### config.mk
export PLATFORM = asap7
export DESIGN_NAME = spike_classifier_flat
export DESIGN_NICKNAME = d
export VERILOG_FILES = /design/src/rtl/spike_classifier_if.sv /design/src/rtl/spike_classifier.sv /design/src/flat_wrapper.sv
export SDC_FILE = /design/constraint.sdc
export NUM_CORES = 1
export LEC_CHECK = 0
export ABC_AREA = 1
export BUFFER_PORTS_ARGS = -buffer_cell BUFx4_ASAP7_75t_R
export CORE_MARGIN = 1.2
export CORE_UTILIZATION = 47
export CORNER = TC
export CTS_BUF_LIST = BUFx8_ASAP7_75t_R
export CTS_CLUSTER_DIAMETER = 8
export DETAILED_ROUTE_END_ITERATION = 12
export PLACE_DENSITY = 0.65
export SKIP_LAST_GASP = 1
export SYNTH_ARGS = -nofsm -noshare
export SYNTH_HDL_FRONTEND = slang
export SYNTH_SLANG_ARGS = --single-unit
### constraint.sdc
# times in ps, capacitances in fF
create_clock -name CLK -period 565 [get_ports CLK]
set_input_delay 56.5 -clock CLK [delete_from_list [all_inputs] [get_ports CLK]]
set_output_delay 56.5 -clock CLK [all_outputs]
set_load 3 [all_outputs]
### src/rtl/spike_classifier_if.sv
`default_nettype none
// +----------------------------------------------------------------------------+
// | Module      : spike_classifier_if                                          |
// | Description : Bundle between the spike source / result reader (master)     |
// |               and the spike classifier (slave).                            |
// |               master drives : START, Spikes_in                             |
// |               slave drives  : Busy, Valid, Result, Max_count, Tie          |
// | Revision    : 1.0 - initial release                                        |
// +----------------------------------------------------------------------------+
interface spike_classifier_if #(
  parameter int NUM_CLASSES = 10,
  parameter int CNT_WIDTH   = 8,
  parameter int RES_W       = 4
);
  logic                   START;
  logic [NUM_CLASSES-1:0] Spikes_in;
  logic                   Busy;
  logic                   Valid;
  logic [RES_W-1:0]       Result;
  logic [CNT_WIDTH-1:0]   Max_count;
  logic                   Tie;

  modport master (
    output START, Spikes_in,
    input  Busy, Valid, Result, Max_count, Tie
  );

  modport slave (
    input  START, Spikes_in,
    output Busy, Valid, Result, Max_count, Tie
  );
endinterface
`default_nettype wire

### src/rtl/spike_classifier.sv
`default_nettype none
// +----------------------------------------------------------------------------+
// | Module      : spike_classifier                                             |
// | Description : Counts spikes per class over a WINDOW-cycle presentation,    |
// |               then scans the counters one class per cycle to pick the      |
// |               winner (lowest index on ties) and pulses Valid for one cycle.|
// | Ports       : CLK  - system clock, rising edge                             |
// |               RST  - synchronous active-high reset                         |
// |               bus  - spike_classifier_if.slave                             |
// |                      START (in), Spikes_in (in), Busy, Valid, Result,      |
// |                      Max_count, Tie (out)                                  |
// | Config      : SPIKE_CLASSIFIER_TIE_EN - build the tie-flag logic; when     |
// |               undefined Tie is tied to 0.                                  |
// | Revision    : 1.0 - initial release                                        |
// +----------------------------------------------------------------------------+
module spike_classifier #(
  parameter int NUM_CLASSES = 10,
  parameter int WINDOW      = 1000,
  parameter int CNT_WIDTH   = 8,
  parameter int RES_W       = 4
) (
  input wire                CLK,
  input wire                RST,
  spike_classifier_if.slave bus
);

  localparam int WIN_W = $clog2(WINDOW + 1);
  localparam int IDX_W = (NUM_CLASSES > 1) ? $clog2(NUM_CLASSES) : 1;

  localparam logic [WIN_W-1:0]     WIN_LAST = WIN_W'(WINDOW - 1);
  localparam logic [IDX_W-1:0]     IDX_LAST = IDX_W'(NUM_CLASSES - 1);
  localparam logic [CNT_WIDTH-1:0] CNT_MAX  = {CNT_WIDTH{1'b1}};

  typedef enum logic [1:0] {
    S_IDLE  = 2'd0,
    S_COUNT = 2'd1,
    S_SCAN  = 2'd2,
    S_DONE  = 2'd3
  } state_t;

  state_t                                  state_q, state_d;
  logic [NUM_CLASSES-1:0][CNT_WIDTH-1:0]   cnt_q, cnt_d;
  logic [WIN_W-1:0]                        win_q, win_d;
  logic [IDX_W-1:0]                        idx_q, idx_d;
  logic [CNT_WIDTH-1:0]                    max_q, max_d;
  logic [RES_W-1:0]                        ridx_q, ridx_d;
  logic [RES_W-1:0]                        res_q, res_d;
  logic [CNT_WIDTH-1:0]                    maxc_q, maxc_d;
`ifdef SPIKE_CLASSIFIER_TIE_EN
  logic                                    tie_q, tie_d;
  logic                                    tie_out_q, tie_out_d;
`endif

  logic [CNT_WIDTH-1:0] w_cur;
  logic                 w_start;

  always_comb begin
    state_d   = state_q;
    cnt_d     = cnt_q;
    win_d     = win_q;
    idx_d     = idx_q;
    max_d     = max_q;
    ridx_d    = ridx_q;
    res_d     = res_q;
    maxc_d    = maxc_q;
`ifdef SPIKE_CLASSIFIER_TIE_EN
    tie_d     = tie_q;
    tie_out_d = tie_out_q;
`endif
    w_cur     = cnt_q[idx_q];
    w_start   = 1'b0;

    case (state_q)
      S_IDLE: begin
        if (bus.START) begin
          w_start = 1'b1;
          state_d = S_COUNT;
        end
      end

      S_COUNT: begin
        // Saturating per-class counters; the last window cycle still counts.
        for (int k = 0; k < NUM_CLASSES; k++) begin
          if (bus.Spikes_in[k] && (cnt_q[k] != CNT_MAX)) begin
            cnt_d[k] = cnt_q[k] + CNT_WIDTH'(1);
          end
        end
        win_d = win_q + WIN_W'(1);
        if (win_q == WIN_LAST) begin
          state_d = S_SCAN;
        end
      end

      S_SCAN: begin
        idx_d = idx_q + IDX_W'(1);
        // Strict compare keeps the earliest index on equal counts.
        if (w_cur > max_q) begin
          max_d  = w_cur;
          ridx_d = RES_W'(idx_q);
`ifdef SPIKE_CLASSIFIER_TIE_EN
          tie_d  = 1'b0;
`endif
        end
`ifdef SPIKE_CLASSIFIER_TIE_EN
        else if ((w_cur == max_q) && (max_q != '0)) begin
          tie_d = 1'b1;
        end
`endif
        // Results are loaded on the way into DONE so they are already
        // visible in the cycle that Valid is high.
        if (idx_q == IDX_LAST) begin
          state_d = S_DONE;
          maxc_d  = max_d;
          if (max_d == '0) begin
            res_d = {RES_W{1'b1}};
`ifdef SPIKE_CLASSIFIER_TIE_EN
            tie_out_d = 1'b0;
`endif
          end else begin
            res_d = ridx_d;
`ifdef SPIKE_CLASSIFIER_TIE_EN
            tie_out_d = tie_d;
`endif
          end
        end
      end

      S_DONE: begin
        if (bus.START) begin
          w_start = 1'b1;
          state_d = S_COUNT;
        end else begin
          state_d = S_IDLE;
        end
      end

      default: state_d = S_IDLE;
    endcase

    // A new window starts from clean counters and scan state; the
    // reported outputs are left untouched until the next DONE.
    if (w_start) begin
      cnt_d  = '0;
      win_d  = '0;
      idx_d  = '0;
      max_d  = '0;
      ridx_d = '0;
`ifdef SPIKE_CLASSIFIER_TIE_EN
      tie_d  = 1'b0;
`endif
    end
  end

  always_ff @(posedge CLK) begin
    if (RST) begin
      state_q   <= S_IDLE;
      cnt_q     <= '0;
      win_q     <= '0;
      idx_q     <= '0;
      max_q     <= '0;
      ridx_q    <= '0;
      res_q     <= '0;
      maxc_q    <= '0;
`ifdef SPIKE_CLASSIFIER_TIE_EN
      tie_q     <= 1'b0;
      tie_out_q <= 1'b0;
`endif
    end else begin
      state_q   <= state_d;
      cnt_q     <= cnt_d;
      win_q     <= win_d;
      idx_q     <= idx_d;
      max_q     <= max_d;
      ridx_q    <= ridx_d;
      res_q     <= res_d;
      maxc_q    <= maxc_d;
`ifdef SPIKE_CLASSIFIER_TIE_EN
      tie_q     <= tie_d;
      tie_out_q <= tie_out_d;
`endif
    end
  end

  assign bus.Busy      = (state_q == S_COUNT) || (state_q == S_SCAN);
  assign bus.Valid     = (state_q == S_DONE);
  assign bus.Result    = res_q;
  assign bus.Max_count = maxc_q;
`ifdef SPIKE_CLASSIFIER_TIE_EN
  assign bus.Tie       = tie_out_q;
`else
  assign bus.Tie       = 1'b0;
`endif

endmodule
`default_nettype wire
### src/flat_wrapper.sv
// flat-port wrapper written by rule: the top's interface ports become plain ports
module spike_classifier_flat 
#(
  parameter int NUM_CLASSES = 10,
  parameter int WINDOW      = 1000,
  parameter int CNT_WIDTH   = 8,
  parameter int RES_W       = 4
)
  (CLK, RST, bus_START, bus_Spikes_in, bus_Busy, bus_Valid, bus_Result, bus_Max_count, bus_Tie);
  spike_classifier_if #(.NUM_CLASSES(NUM_CLASSES), .CNT_WIDTH(CNT_WIDTH), .RES_W(RES_W)) bus_i ();
  input wire CLK;
  input wire RST;
  input wire logic [$bits(bus_i.START)-1:0] bus_START;
  input wire logic [$bits(bus_i.Spikes_in)-1:0] bus_Spikes_in;
  output wire logic [$bits(bus_i.Busy)-1:0] bus_Busy;
  output wire logic [$bits(bus_i.Valid)-1:0] bus_Valid;
  output wire logic [$bits(bus_i.Result)-1:0] bus_Result;
  output wire logic [$bits(bus_i.Max_count)-1:0] bus_Max_count;
  output wire logic [$bits(bus_i.Tie)-1:0] bus_Tie;
  assign bus_i.START = bus_START;
  assign bus_i.Spikes_in = bus_Spikes_in;
  assign bus_Busy = bus_i.Busy;
  assign bus_Valid = bus_i.Valid;
  assign bus_Result = bus_i.Result;
  assign bus_Max_count = bus_i.Max_count;
  assign bus_Tie = bus_i.Tie;
  spike_classifier #(.NUM_CLASSES(NUM_CLASSES), .WINDOW(WINDOW), .CNT_WIDTH(CNT_WIDTH), .RES_W(RES_W)) u_core (.CLK(CLK), .RST(RST), .bus(bus_i));
endmodule
# After elaboration in Yosys (flattened, before gate mapping)
# Cells that the tools add are included.
# totals
register_bits,120
latchBits,0
ram_bits,0
mem_bits_ro,0
inputBits,13
word_cells,89
memories,0
# classes
add_sub_neg,12
mul,0
div,0
n_lt_le_gt_ge,2
n_eq_ne,18
shifts,0
muxes,13
bitwise_logic,0
n_reduce_logical,27
# ops
op,n
"8-bit by 1-bit adder with 8-bit output, second input constant",10
"8-bit inequality test, second input constant",10
8-bit binary-select mux with 4-bit select,1
8-bit two-way mux,3
2-bit AND reduction,11
"10-bit by 1-bit adder with 10-bit output, second input constant",1
"10-bit equality test, second input constant",1
1-bit logical AND,10
8-bit > comparator,1
8-bit zero test,1
4-bit two-way mux,2
2-bit one-hot mux with 4 select lines,1
2-bit two-way mux,3
"4-bit by 5-bit < comparator with 1-bit output, second input constant",1
"4-bit by 1-bit adder with 4-bit output, second input constant",1
"2-bit equality test, second input constant",2
"4-bit equality test, second input constant",1
"2-bit by 1-bit inequality test with 1-bit output, second input constant",2
2-bit OR reduction,2
1-bit two-way mux,3
3-bit AND reduction,1
"2-bit by 1-bit equality test with 1-bit output, second input constant",1
2-bit zero test,1
"2-bit inequality test, second input constant",1
1-bit logical OR,1

# Depth between registers and ports, before layout
# Gate-level depths: netlist of run 1.
# logic_depth
ltp_word,7
mapped_depth,18
depth_no_buf,17

# Worst setup path after synthesis of run 1
# OpenSTA, ideal clock, no wires.
# synth_path
path_kind,register to register
startpoint,reg u_core.idx_q[1]
endpoint,reg u_core.ridx_q[2]
setup_ps,20.1
t_arrival_ps,415.7
required_time_ps,544.9
path_slack_ps,129.2
stages_incl_launch_ff,16
path_buffers,2
synth_period_minus_slack_ps,435.8
cell_sequence,DFFHQNx1 INVx1 BUFx3 AO21x1 NOR2x1 OAI21x1 OAI21x1 XOR2x2 NOR2x1 AOI21x1 OAI21x1 NAND2x2 BUFx6f NAND2x1 OA21x2 OA211x2
# synth_via
elab_chain_len,4
# synth_rtl
element,line,rtl
"start, declared",spike_classifier.sv:44,"logic [IDX_W-1:0] idx_q, idx_d;"
"start signal, assigned",spike_classifier.sv:172,idx_q <= idx_d;
8-bit binary-select mux with 4-bit select,spike_classifier.sv:70,w_cur = cnt_q[idx_q];
8-bit two-way mux (not written as such),spike_classifier.sv:70,
8-bit > comparator,spike_classifier.sv:97,if (w_cur > max_q) begin
4-bit two-way mux,spike_classifier.sv:97,
"end signal, assigned",spike_classifier.sv:174,ridx_q <= ridx_d;
"end, declared",spike_classifier.sv:46,"logic [RES_W-1:0] ridx_q, ridx_d;"
# No other way between the ends. The select of a mux whose other input is x is not followed.
# A chain may end at the register's enable or synchronous reset.

# Worst setup path after layout of run 1
# layout_path
startpoint,reg u_core.idx_q[0]
endpoint,"reg u_core.res_q[3], in the netlist u_core.bus.Result[3]"
# layout_via
elab_chain_len,7
elab_cells_between_ends,10
# layout_rtl
element,line,rtl
8-bit binary-select mux with 4-bit select,spike_classifier.sv:70,
8-bit two-way mux (not written as such),spike_classifier.sv:70,
8-bit > comparator,spike_classifier.sv:97,
8-bit two-way mux,spike_classifier.sv:97,
8-bit two-way mux,spike_classifier.sv:73,case (state_q)
8-bit zero test,spike_classifier.sv:114,if (max_d == '0) begin
4-bit two-way mux,spike_classifier.sv:114,
"end signal, assigned",spike_classifier.sv:175,res_q <= res_d;
"end, declared",spike_classifier.sv:47,"logic [RES_W-1:0] res_q, res_d;"
# Several ways; a longest one is shown, not always the timed one. The select of a mux whose other input is x is not followed.

==> flow_results.org, run 1 <==
** Yosys
- Synthesis inferred 120 register bits.
- Post-Syn Area :: ~110 um^2
- For this run, the number of Yosys warnings is 1.
- Number of cells produced by synthesis :: between 900 and 1000
- Dominant synthesized flop cell :: DFFHQNx1_ASAP7_75t_R
- For this run, asynchronously set or reset flops after synthesis account for 0%.
- The largest total area in the synthesized netlist belongs to DFFHQNx1_ASAP7_75t_R.
- After synthesis, the largest area contributor takes up roughly 33% of total cell area.
- Averaged over all synthesized cells, the footprint is between 0.1 and 0.15 um^2.
- Sequential share of the synthesized area :: between 30 and 40%
- Netlist cell types :: 36
- Synthesis produced a netlist with a net count of 940.
- Yosys attributes the largest share of cell area to DFFHQNx1_ASAP7_75t_R 33%, NAND2x1_ASAP7_75t_R 11%, NOR2x1_ASAP7_75t_R 7.6%, INVx1_ASAP7_75t_R 6.9%, AND3x1_ASAP7_75t_R 6.3%.

** CTS
- Clock-pin slew on the worst setup and hold paths :: 16 ps
- For this design, the sink count on the clock tree is 120.
- Clock root buffer :: BUFx8_ASAP7_75t_R
- No sink is reached through more buffers than the 2 on the longest clock path.
- TritonCTS built the clock tree.
- The number of gates resized after CTS was 0.
- Number of buffers added by the clock tree synthesis step :: 17
- Level count of the clock H-tree :: 4
- Clock latency on the worst-skew pair :: roughly 63 ps
- Post-CTS setup buffer count :: 0
- Post-CTS Hold Buffers :: 0

** Setup path
- For the worst flop-to-flop path, the logic depth is 16.
- For the worst setup path, the data arrival time is 560 ps.
- The signal on the critical path passes through BUFx3, NAND2x1, AO21x1, AND3x1, OAI21x1, NOR2x1, NOR2x1, NAND3x1, OAI21x1, BUFx3, NAND3x1, NAND2x1, NAND2x1, NOR2x1, NAND2x2, AOI21x1.
- Worst endpoint required time :: ~620 ps
- Crit-path max cell delay :: just over 80 ps
- Worst-path maximum fanout :: 36
- Crit path launch type :: register
- The worst setup path is captured at a register.
- Crit Path Class :: register to register
- Max stage delay cell, worst path :: DFFHQNx2_ASAP7_75t_R

** STA
- The count of final hold-check violations came to 0.
- Unrepaired setup endpoints after global routing :: false
- Hold Slack :: about 16 ps
- For the final database, setup skew stands at approximately 4.4 ps.
- Based on the critical path, the design can be clocked at up to just under 2000 MHz.
- Setup ws final :: slightly above 60 ps
- For the pin with the worst max-slew slack, the measured transition is between 150 and 200 ps.
- The worst path uses 89.0% of the clock period.
- Total count of max-transition violations in the final report :: 0
- For the final routed database, the setup TNS stands at 0 ps.
- Setup violations remaining at the end of the flow were counted as 0.
- Worst relative slew slack :: approximately 53%
- After layout, the minimum clock period comes to between 500 and 600 ps.

** Detailed routing
- Dividing the detail-routed via count by the number of cells gives about 6.7.
- Mean routed wirelength per cell :: 1.83 um
- Number of design-rule violations left by the first detailed-router iteration :: ~110
- For this run, design rule violations remaining after detail routing come to 0.
- The routed layout has slightly above 7000 vias.
- After detailed routing, the total wire length is between 1.5 and 2 mm.
- Residual antenna-violating net count after detailed routing :: 0
- Pre-antenna DRT Iters :: 4

** Floorplanning
- The die is 17.4 um tall.
- Starting utilization of the core area :: 48.4%
- 28 I/O pins were placed.
- From left edge to right edge, the die measures around 17 um.
- Number of standard-cell rows in the floorplan :: 54
- Die area :: 302 um^2
- The core region is between 200 and 250 um^2.

** Layout
- Post-route cell area :: around 110 um^2
- Ratio of cells with drive above 1 in the final layout :: around 20%
- The sequential cells in the finished layout cover a total of approximately 35 um^2.
- The multi-input combinational cells in the finished layout cover a total of approximately 60 um^2.
- Leaving out fill and tap cells, the most frequent cell in the layout is INVx1_ASAP7_75t_R.
- Final antenna diode count :: 0
- Commonest cells after routing, fill and taps aside :: 164 x INVx1_ASAP7_75t_R, 130 x NAND2x1_ASAP7_75t_R, 119 x DFFHQNx1_ASAP7_75t_R
- In the final design database the tool counted a little under 1000 nets.
- Number of cells in the finished layout apart from fillers :: roughly 1100
- Measured on the finished design, the core utilization comes to between 50% and 60%.
- After filler insertion, the fill cell instance count of the layout stands at roughly 1200.
- From synthesis to final layout, the design area changed by 7.89%.

** Global route
- Number of global-route vias before repair :: around 6600
- Entering global routing, the biggest net connects 42 pins.
- Global routing used 8.18% of the available tracks across all layers.
- The first global-routing pass estimated around 3.2 mm of wire.
- Global-route congestion overflow total :: 0

** Placement
- Dpl cells :: roughly 1000
- Final GP Congestion :: between 0.5 and 0.6
- The HPWL after detailed placement is ~1.5 mm.
- Quantity of I/O buffers inserted on ports :: 26
- Placed Instance Area :: roughly 110 um^2
- Pre-CTS setup slack :: ~64 ps

** Worst hold path
- Counting instances, the worst hold path has a depth of 2.
- The path class of the tightest hold or removal check is input pin to register.

** Power and ir drop
- Dividing total power by cell area gives a power density of around 6000 mW/mm^2.
- Final Total Pwr :: between 0.6 and 0.7 mW
- VDD sags by at most approximately 3.1 mV.
- In this run the static leakage power is between 100 and 150 nW.

** Outcome
- Status :: completed

** Run
- Max-cap violations in this run came to 0.
cells in the mapped netlist (all sizes together) (4+ instances only):
master and instances:
INV 167, NAND2 135, DFFHQN 120, NOR2 94
AND3 77, AO21 64, OA21 50, AOI21 44
OAI21 42, BUF 35, AND2 22, OA211 22
OR3 11, NAND3 10, XOR2 8, AOI211 6
AND4 4, OR2 4
state kept, by name (all words and copies together) (netlist names):
name / count
u_core.cnt_q: 80
u_core.win_q: 10
u_core.bus.Max_count: 8
u_core.max_q: 8
u_core.bus.Result: 4
u_core.idx_q: 4
u_core.ridx_q: 4
u_core.state_q: 2
final timing paths:
kind / to / startpoint / slack [ps]
worst max register to register: u_core.bus.Result[3]$_SDFFE_PP0P_ / u_core.idx_q[0]$_SDFFE_PP0P_ / 62
worst min-delay path: u_core.state_q[0]$_SDFFE_PP0P_ / RST / 16
worst min register to register: u_core.cnt_q[70]$_SDFFE_PP0P_ / u_core.cnt_q[71]$_SDFFE_PP0P_ / 52
worst max-delay path: u_core.bus.Result[3]$_SDFFE_PP0P_ / u_core.idx_q[0]$_SDFFE_PP0P_ / 62
per-layer routing:
metal	share of wire [%]	global-route usage (%)	wire length [um]
M2	44	19.5	857
M3	49	16.3	963
M4	4.8	1.86	94
M5	2.0	2.09	39
M6	0	0	0
M7	0	0	0
power by group:
part | internal (mW) | switching (mW) | total, mW
sequential | 0.260 | 0.00677 | 0.266
clock | 0.119 | 0.114 | 0.233
combinational | 0.0650 | 0.112 | 0.177
worst max-delay path: cells and delay by family, from the launching register on:
family / cells / cell delay (ps)
AO/OA/AOI/OAI: 4 / 88
buffers and inverters: 2 / 95
flip-flops: 1 / 83
AND/OR/NAND/NOR: 10 / 215
kinds of logic after synthesis:
family | Yosys count | share of synthesized area, %
simple gates | 366 | 32.1
compound gates | 230 | 23.5
xor+xnor | 8 | 1.23
buf+inv | 202 | 9.94
flops | 120 | 33.2
other cells | 1 | 0.0416
cell type report:
cell class                      count  share of cell area (%)
Sequential cell                   120                    30.8
Clock buffer                       18                    2.77
Timing Repair Buffer               39                    3.39
Clock inverter                     14                    1.08
Tap cell                          108                    2.77
Inverter                          167                    6.51
Tie cell                            1                  0.0385
Multi-Input combinational cell    604                    52.6
Power figures use the tool's default switching activity.
==> run 2, diff against run 1 <==
CTS_BUF_LIST = unset   (was BUFx8_ASAP7_75t_R)
HOLD_SLACK_MARGIN = 15.0   (was unset)
PLACE_DENSITY = unset   (was 0.65)
PLACE_DENSITY_LB_ADDON = 0.15   (was unset)
==> flow_results.org, run 2 (synthesis gave the netlist of run 1 again) <==
** Global route
- M3 Track Usage GR :: around 16%
- After global routing, the most crowded layer is M2.
- Wire length of the first global-routing pass :: 3.23 mm
- Global-route congestion overflow total :: 0
- GR Layer Usage M4 :: a little under 2%
- GR Util M2 :: ~20%
- In the global route stage, overall resource usage came out at slightly above 8%.
- Maximum number of pins on one net before global-route repair :: 86
- Number of global-route vias before repair :: about 6600

** Layout
- Final antenna diode count :: 0
- Post-layout utilization of the core :: ~53%
- The finished cells cover between 100 and 150 um^2.
- The register with the most flip-flops in the layout has 80 of them.
- In the final layout, the registers with the most flip-flops are u_core.cnt_q (80), u_core.win_q (10).
- Top reg by flops :: u_core.cnt_q
- Compared with the post-synthesis result, the final layout area differs by 10.2%.
- The net count of the finished layout is between 900 and 1000.
- In the layout the commonest cells are 164 x INVx1_ASAP7_75t_R, 130 x NAND2x1_ASAP7_75t_R, 119 x DFFHQNx1_ASAP7_75t_R.
- Leaving out fill and tap cells, the most frequent cell in the layout is INVx1_ASAP7_75t_R.
- Ratio of cells with drive above 1 in the final layout :: between 10% and 20%
- Number of cells in the finished layout apart from fillers :: roughly 1100

** Placement
- Dpl cells :: between 1000 and 1500
- Quantity of I/O buffers inserted on ports :: 26
- In this run the cell area measured after placement is 109 um^2.
- Post-DP HPWL :: about 1.5 mm
- Final GP Congestion :: roughly 0.56
- Pre-CTS setup slack :: about 59 ps

** Floorplanning
- The initial utilization of the core area, before any placement, comes to between 40% and 50%.
- The core region is around 220 um^2.
- The floorplan step set the die height to 17.4 um.
- The die covers between 300 and 400 um^2.
- After floorplanning, the core was divided into between 50 and 60 placement rows.
- Die X :: about 17 um
- Top-Level Pins :: 28

** Worst hold path
- The worst hold path passes through 4 cells.
- In this run the most critical hold path is launched from bus_START.
- The worst hold path terminates at u_core.state_q[0]$_SDFFE_PP0P_.
- The path class of the tightest hold or removal check is input pin to register.

** Power and ir drop
- Final Total Pwr :: around 0.74 mW
- Peak supply drop :: ~2.9 mV
- For this design the ratio of total power to cell area is between 6000 and 7000 mW/mm^2.
- Leakage power total :: roughly 110 nW

** Detailed routing
- Via-per-instance ratio :: around 6.7
- The detail route stage leaves a number of antenna-violating nets equal to 0.
- Total wire length after detailed routing :: 2.00 mm
- Dividing the detail-routed wire length by the instance count gives 1.87 um.
- The final route contains slightly above 7000 vias.
- Pre-antenna DRT Iters :: 4
- After detailed routing, the number of remaining DRC violations is 0.
- After the first detailed-routing iteration, the DRC count stood at 175.

** CTS
- In this run the number of H-tree levels came out at 4.
- Maximum clock insertion buffer count :: 2
- Clock root buffer :: BUFx4_ASAP7_75t_R
- CTS saw 120 sinks.
- Post-CTS Hold Buffers :: 3
- TritonCTS clock tree :: built
- Number of buffers added by the clock tree synthesis step :: 17
- The number of setup buffers added after CTS is 0.
- Clock latency on the worst-skew pair :: around 86 ps
- Post-CTS repair changed the size of 0 cells.
- After clock tree synthesis, the clock-pin slew on the worst setup and hold paths is 18 ps.

** STA
- Setup TNS Final :: 0 ps
- Worst relative slew slack :: approximately half
- Once routing completed, OpenROAD measured the worst setup slack at 56.8 ps.
- Across the routed clock network, the largest skew measured is approximately 6.5 ps.
- Setup Viol. Count Final :: 0
- The count of final hold-check violations came to 0.
- The final critical path takes up 90.0% of the cycle.
- At the pin with the least slew margin, the transition time is roughly 160 ps.
- Highest achievable clock rate :: between 1500 and 2000 MHz
- Hold Slack :: ~20 ps
- The routed design could run at a clock period as short as 508 ps.
- Unrepaired setup endpoints after global routing :: false
- The number of max-slew violations in the final report came to 0.

** Outcome
- The run finished with clean final reports.

** Setup path
- In this run the critical register-to-register path is captured at u_core.bus.Result[3]$_SDFFE_PP0P_.
- Startpoint of the worst register-to-register path :: u_core.idx_q[0]$_SDFFE_PP0P_
- Crit path launch type :: register
- Worst endpoint required time :: 642 ps
- R2R cell count :: 16
- Setup slack of the most critical reg-to-reg path :: between 50 and 60 ps
- Crit Path Class :: register to register
- In this run the worst path has a maximum fanout of 29.
- For the worst setup path, the data arrival time is approximately 580 ps.
- Kind of capture point of the worst setup path :: register

** Run
- The tool flagged a number of max-cap violations equal to 0.
==> run 2: changes by cell type in the layout (fill, tap and decap cells not counted), moves of 4 or more <==
cell / before / now
BUFx10_ASAP7_75t_R: 0 / 17
BUFx3_ASAP7_75t_R: 12 / 8
BUFx8_ASAP7_75t_R: 18 / 0
INVx4_ASAP7_75t_R: 4 / 0
==> run 2: worst max-delay path, cell delays in order, from the launching register on <==
cell	delay (ps)
DFFHQNx2_ASAP7_75t_R	95
BUFx3_ASAP7_75t_R	61
AND2x2_ASAP7_75t_R	40
AOI211x1_ASAP7_75t_R	17
OAI21x1_ASAP7_75t_R	17
OAI21x1_ASAP7_75t_R	26
NOR2x1_ASAP7_75t_R	21
INVx1_ASAP7_75t_R	22
NAND3x1_ASAP7_75t_R	14
NOR2x1_ASAP7_75t_R	20
NAND2x2_ASAP7_75t_R	26
NAND2x2_ASAP7_75t_R	39
NOR2x1_ASAP7_75t_R	23
OAI21x1_ASAP7_75t_R	17
NOR2x1_ASAP7_75t_R	18
NAND2x2_ASAP7_75t_R	22
AOI21x1_ASAP7_75t_R	12
==> run 2: worst max-delay path by stage <==
stage	startpoint	to	slack, ps	cells after the start
global route	u_core.idx_q[0]$_SDFFE_PP0P_	u_core.bus.Result[2]$_SDFFE_PP0P_	32	16
finish	u_core.idx_q[0]$_SDFFE_PP0P_	u_core.bus.Result[3]$_SDFFE_PP0P_	57	16
CTS	u_core.idx_q[0]$_SDFFE_PP0P_	u_core.bus.Result[3]$_SDFFE_PP0P_	60	16
floorplan	u_core.idx_q[1]$_SDFFE_PP0P_	u_core.ridx_q[2]$_SDFFE_PP0P_	129	15
detailed placement	u_core.idx_q[0]$_SDFFE_PP0P_	u_core.bus.Result[3]$_SDFFE_PP0P_	59	15
global placement	u_core.idx_q[0]$_SDFFE_PP0P_	u_core.bus.Result[3]$_SDFFE_PP0P_	66	15
==> run 2: layout make-up <==
cell class | count | area [um^2]
repair buffers | 38 | 3.72
multi-input cells | 604 | 59.8
clock inverters | 13 | 2.92
inverters | 167 | 7.39
flip-flops and latches | 120 | 35.0
clock buffers | 19 | 4.01
fillers | 1142 | 101
tie cells | 1 | 0.0437
well taps | 108 | 3.15
==> run 2: power by group <==
part	internal [mW]	switching, mW
logic	0.0644	0.113
registers	0.260	0.00723
clock network	0.165	0.134
total	0.489	0.254
==> run 2: layer usage <==
layer  wire [um]  up-vias  part of all wire, %
M7             0        -                    0
M2           923     3917                   46
M4            87       43                  4.3
M6             1        0                0.050
M3           947      207                   47
M1             -     3014                    -
M5            42        2                  2.1
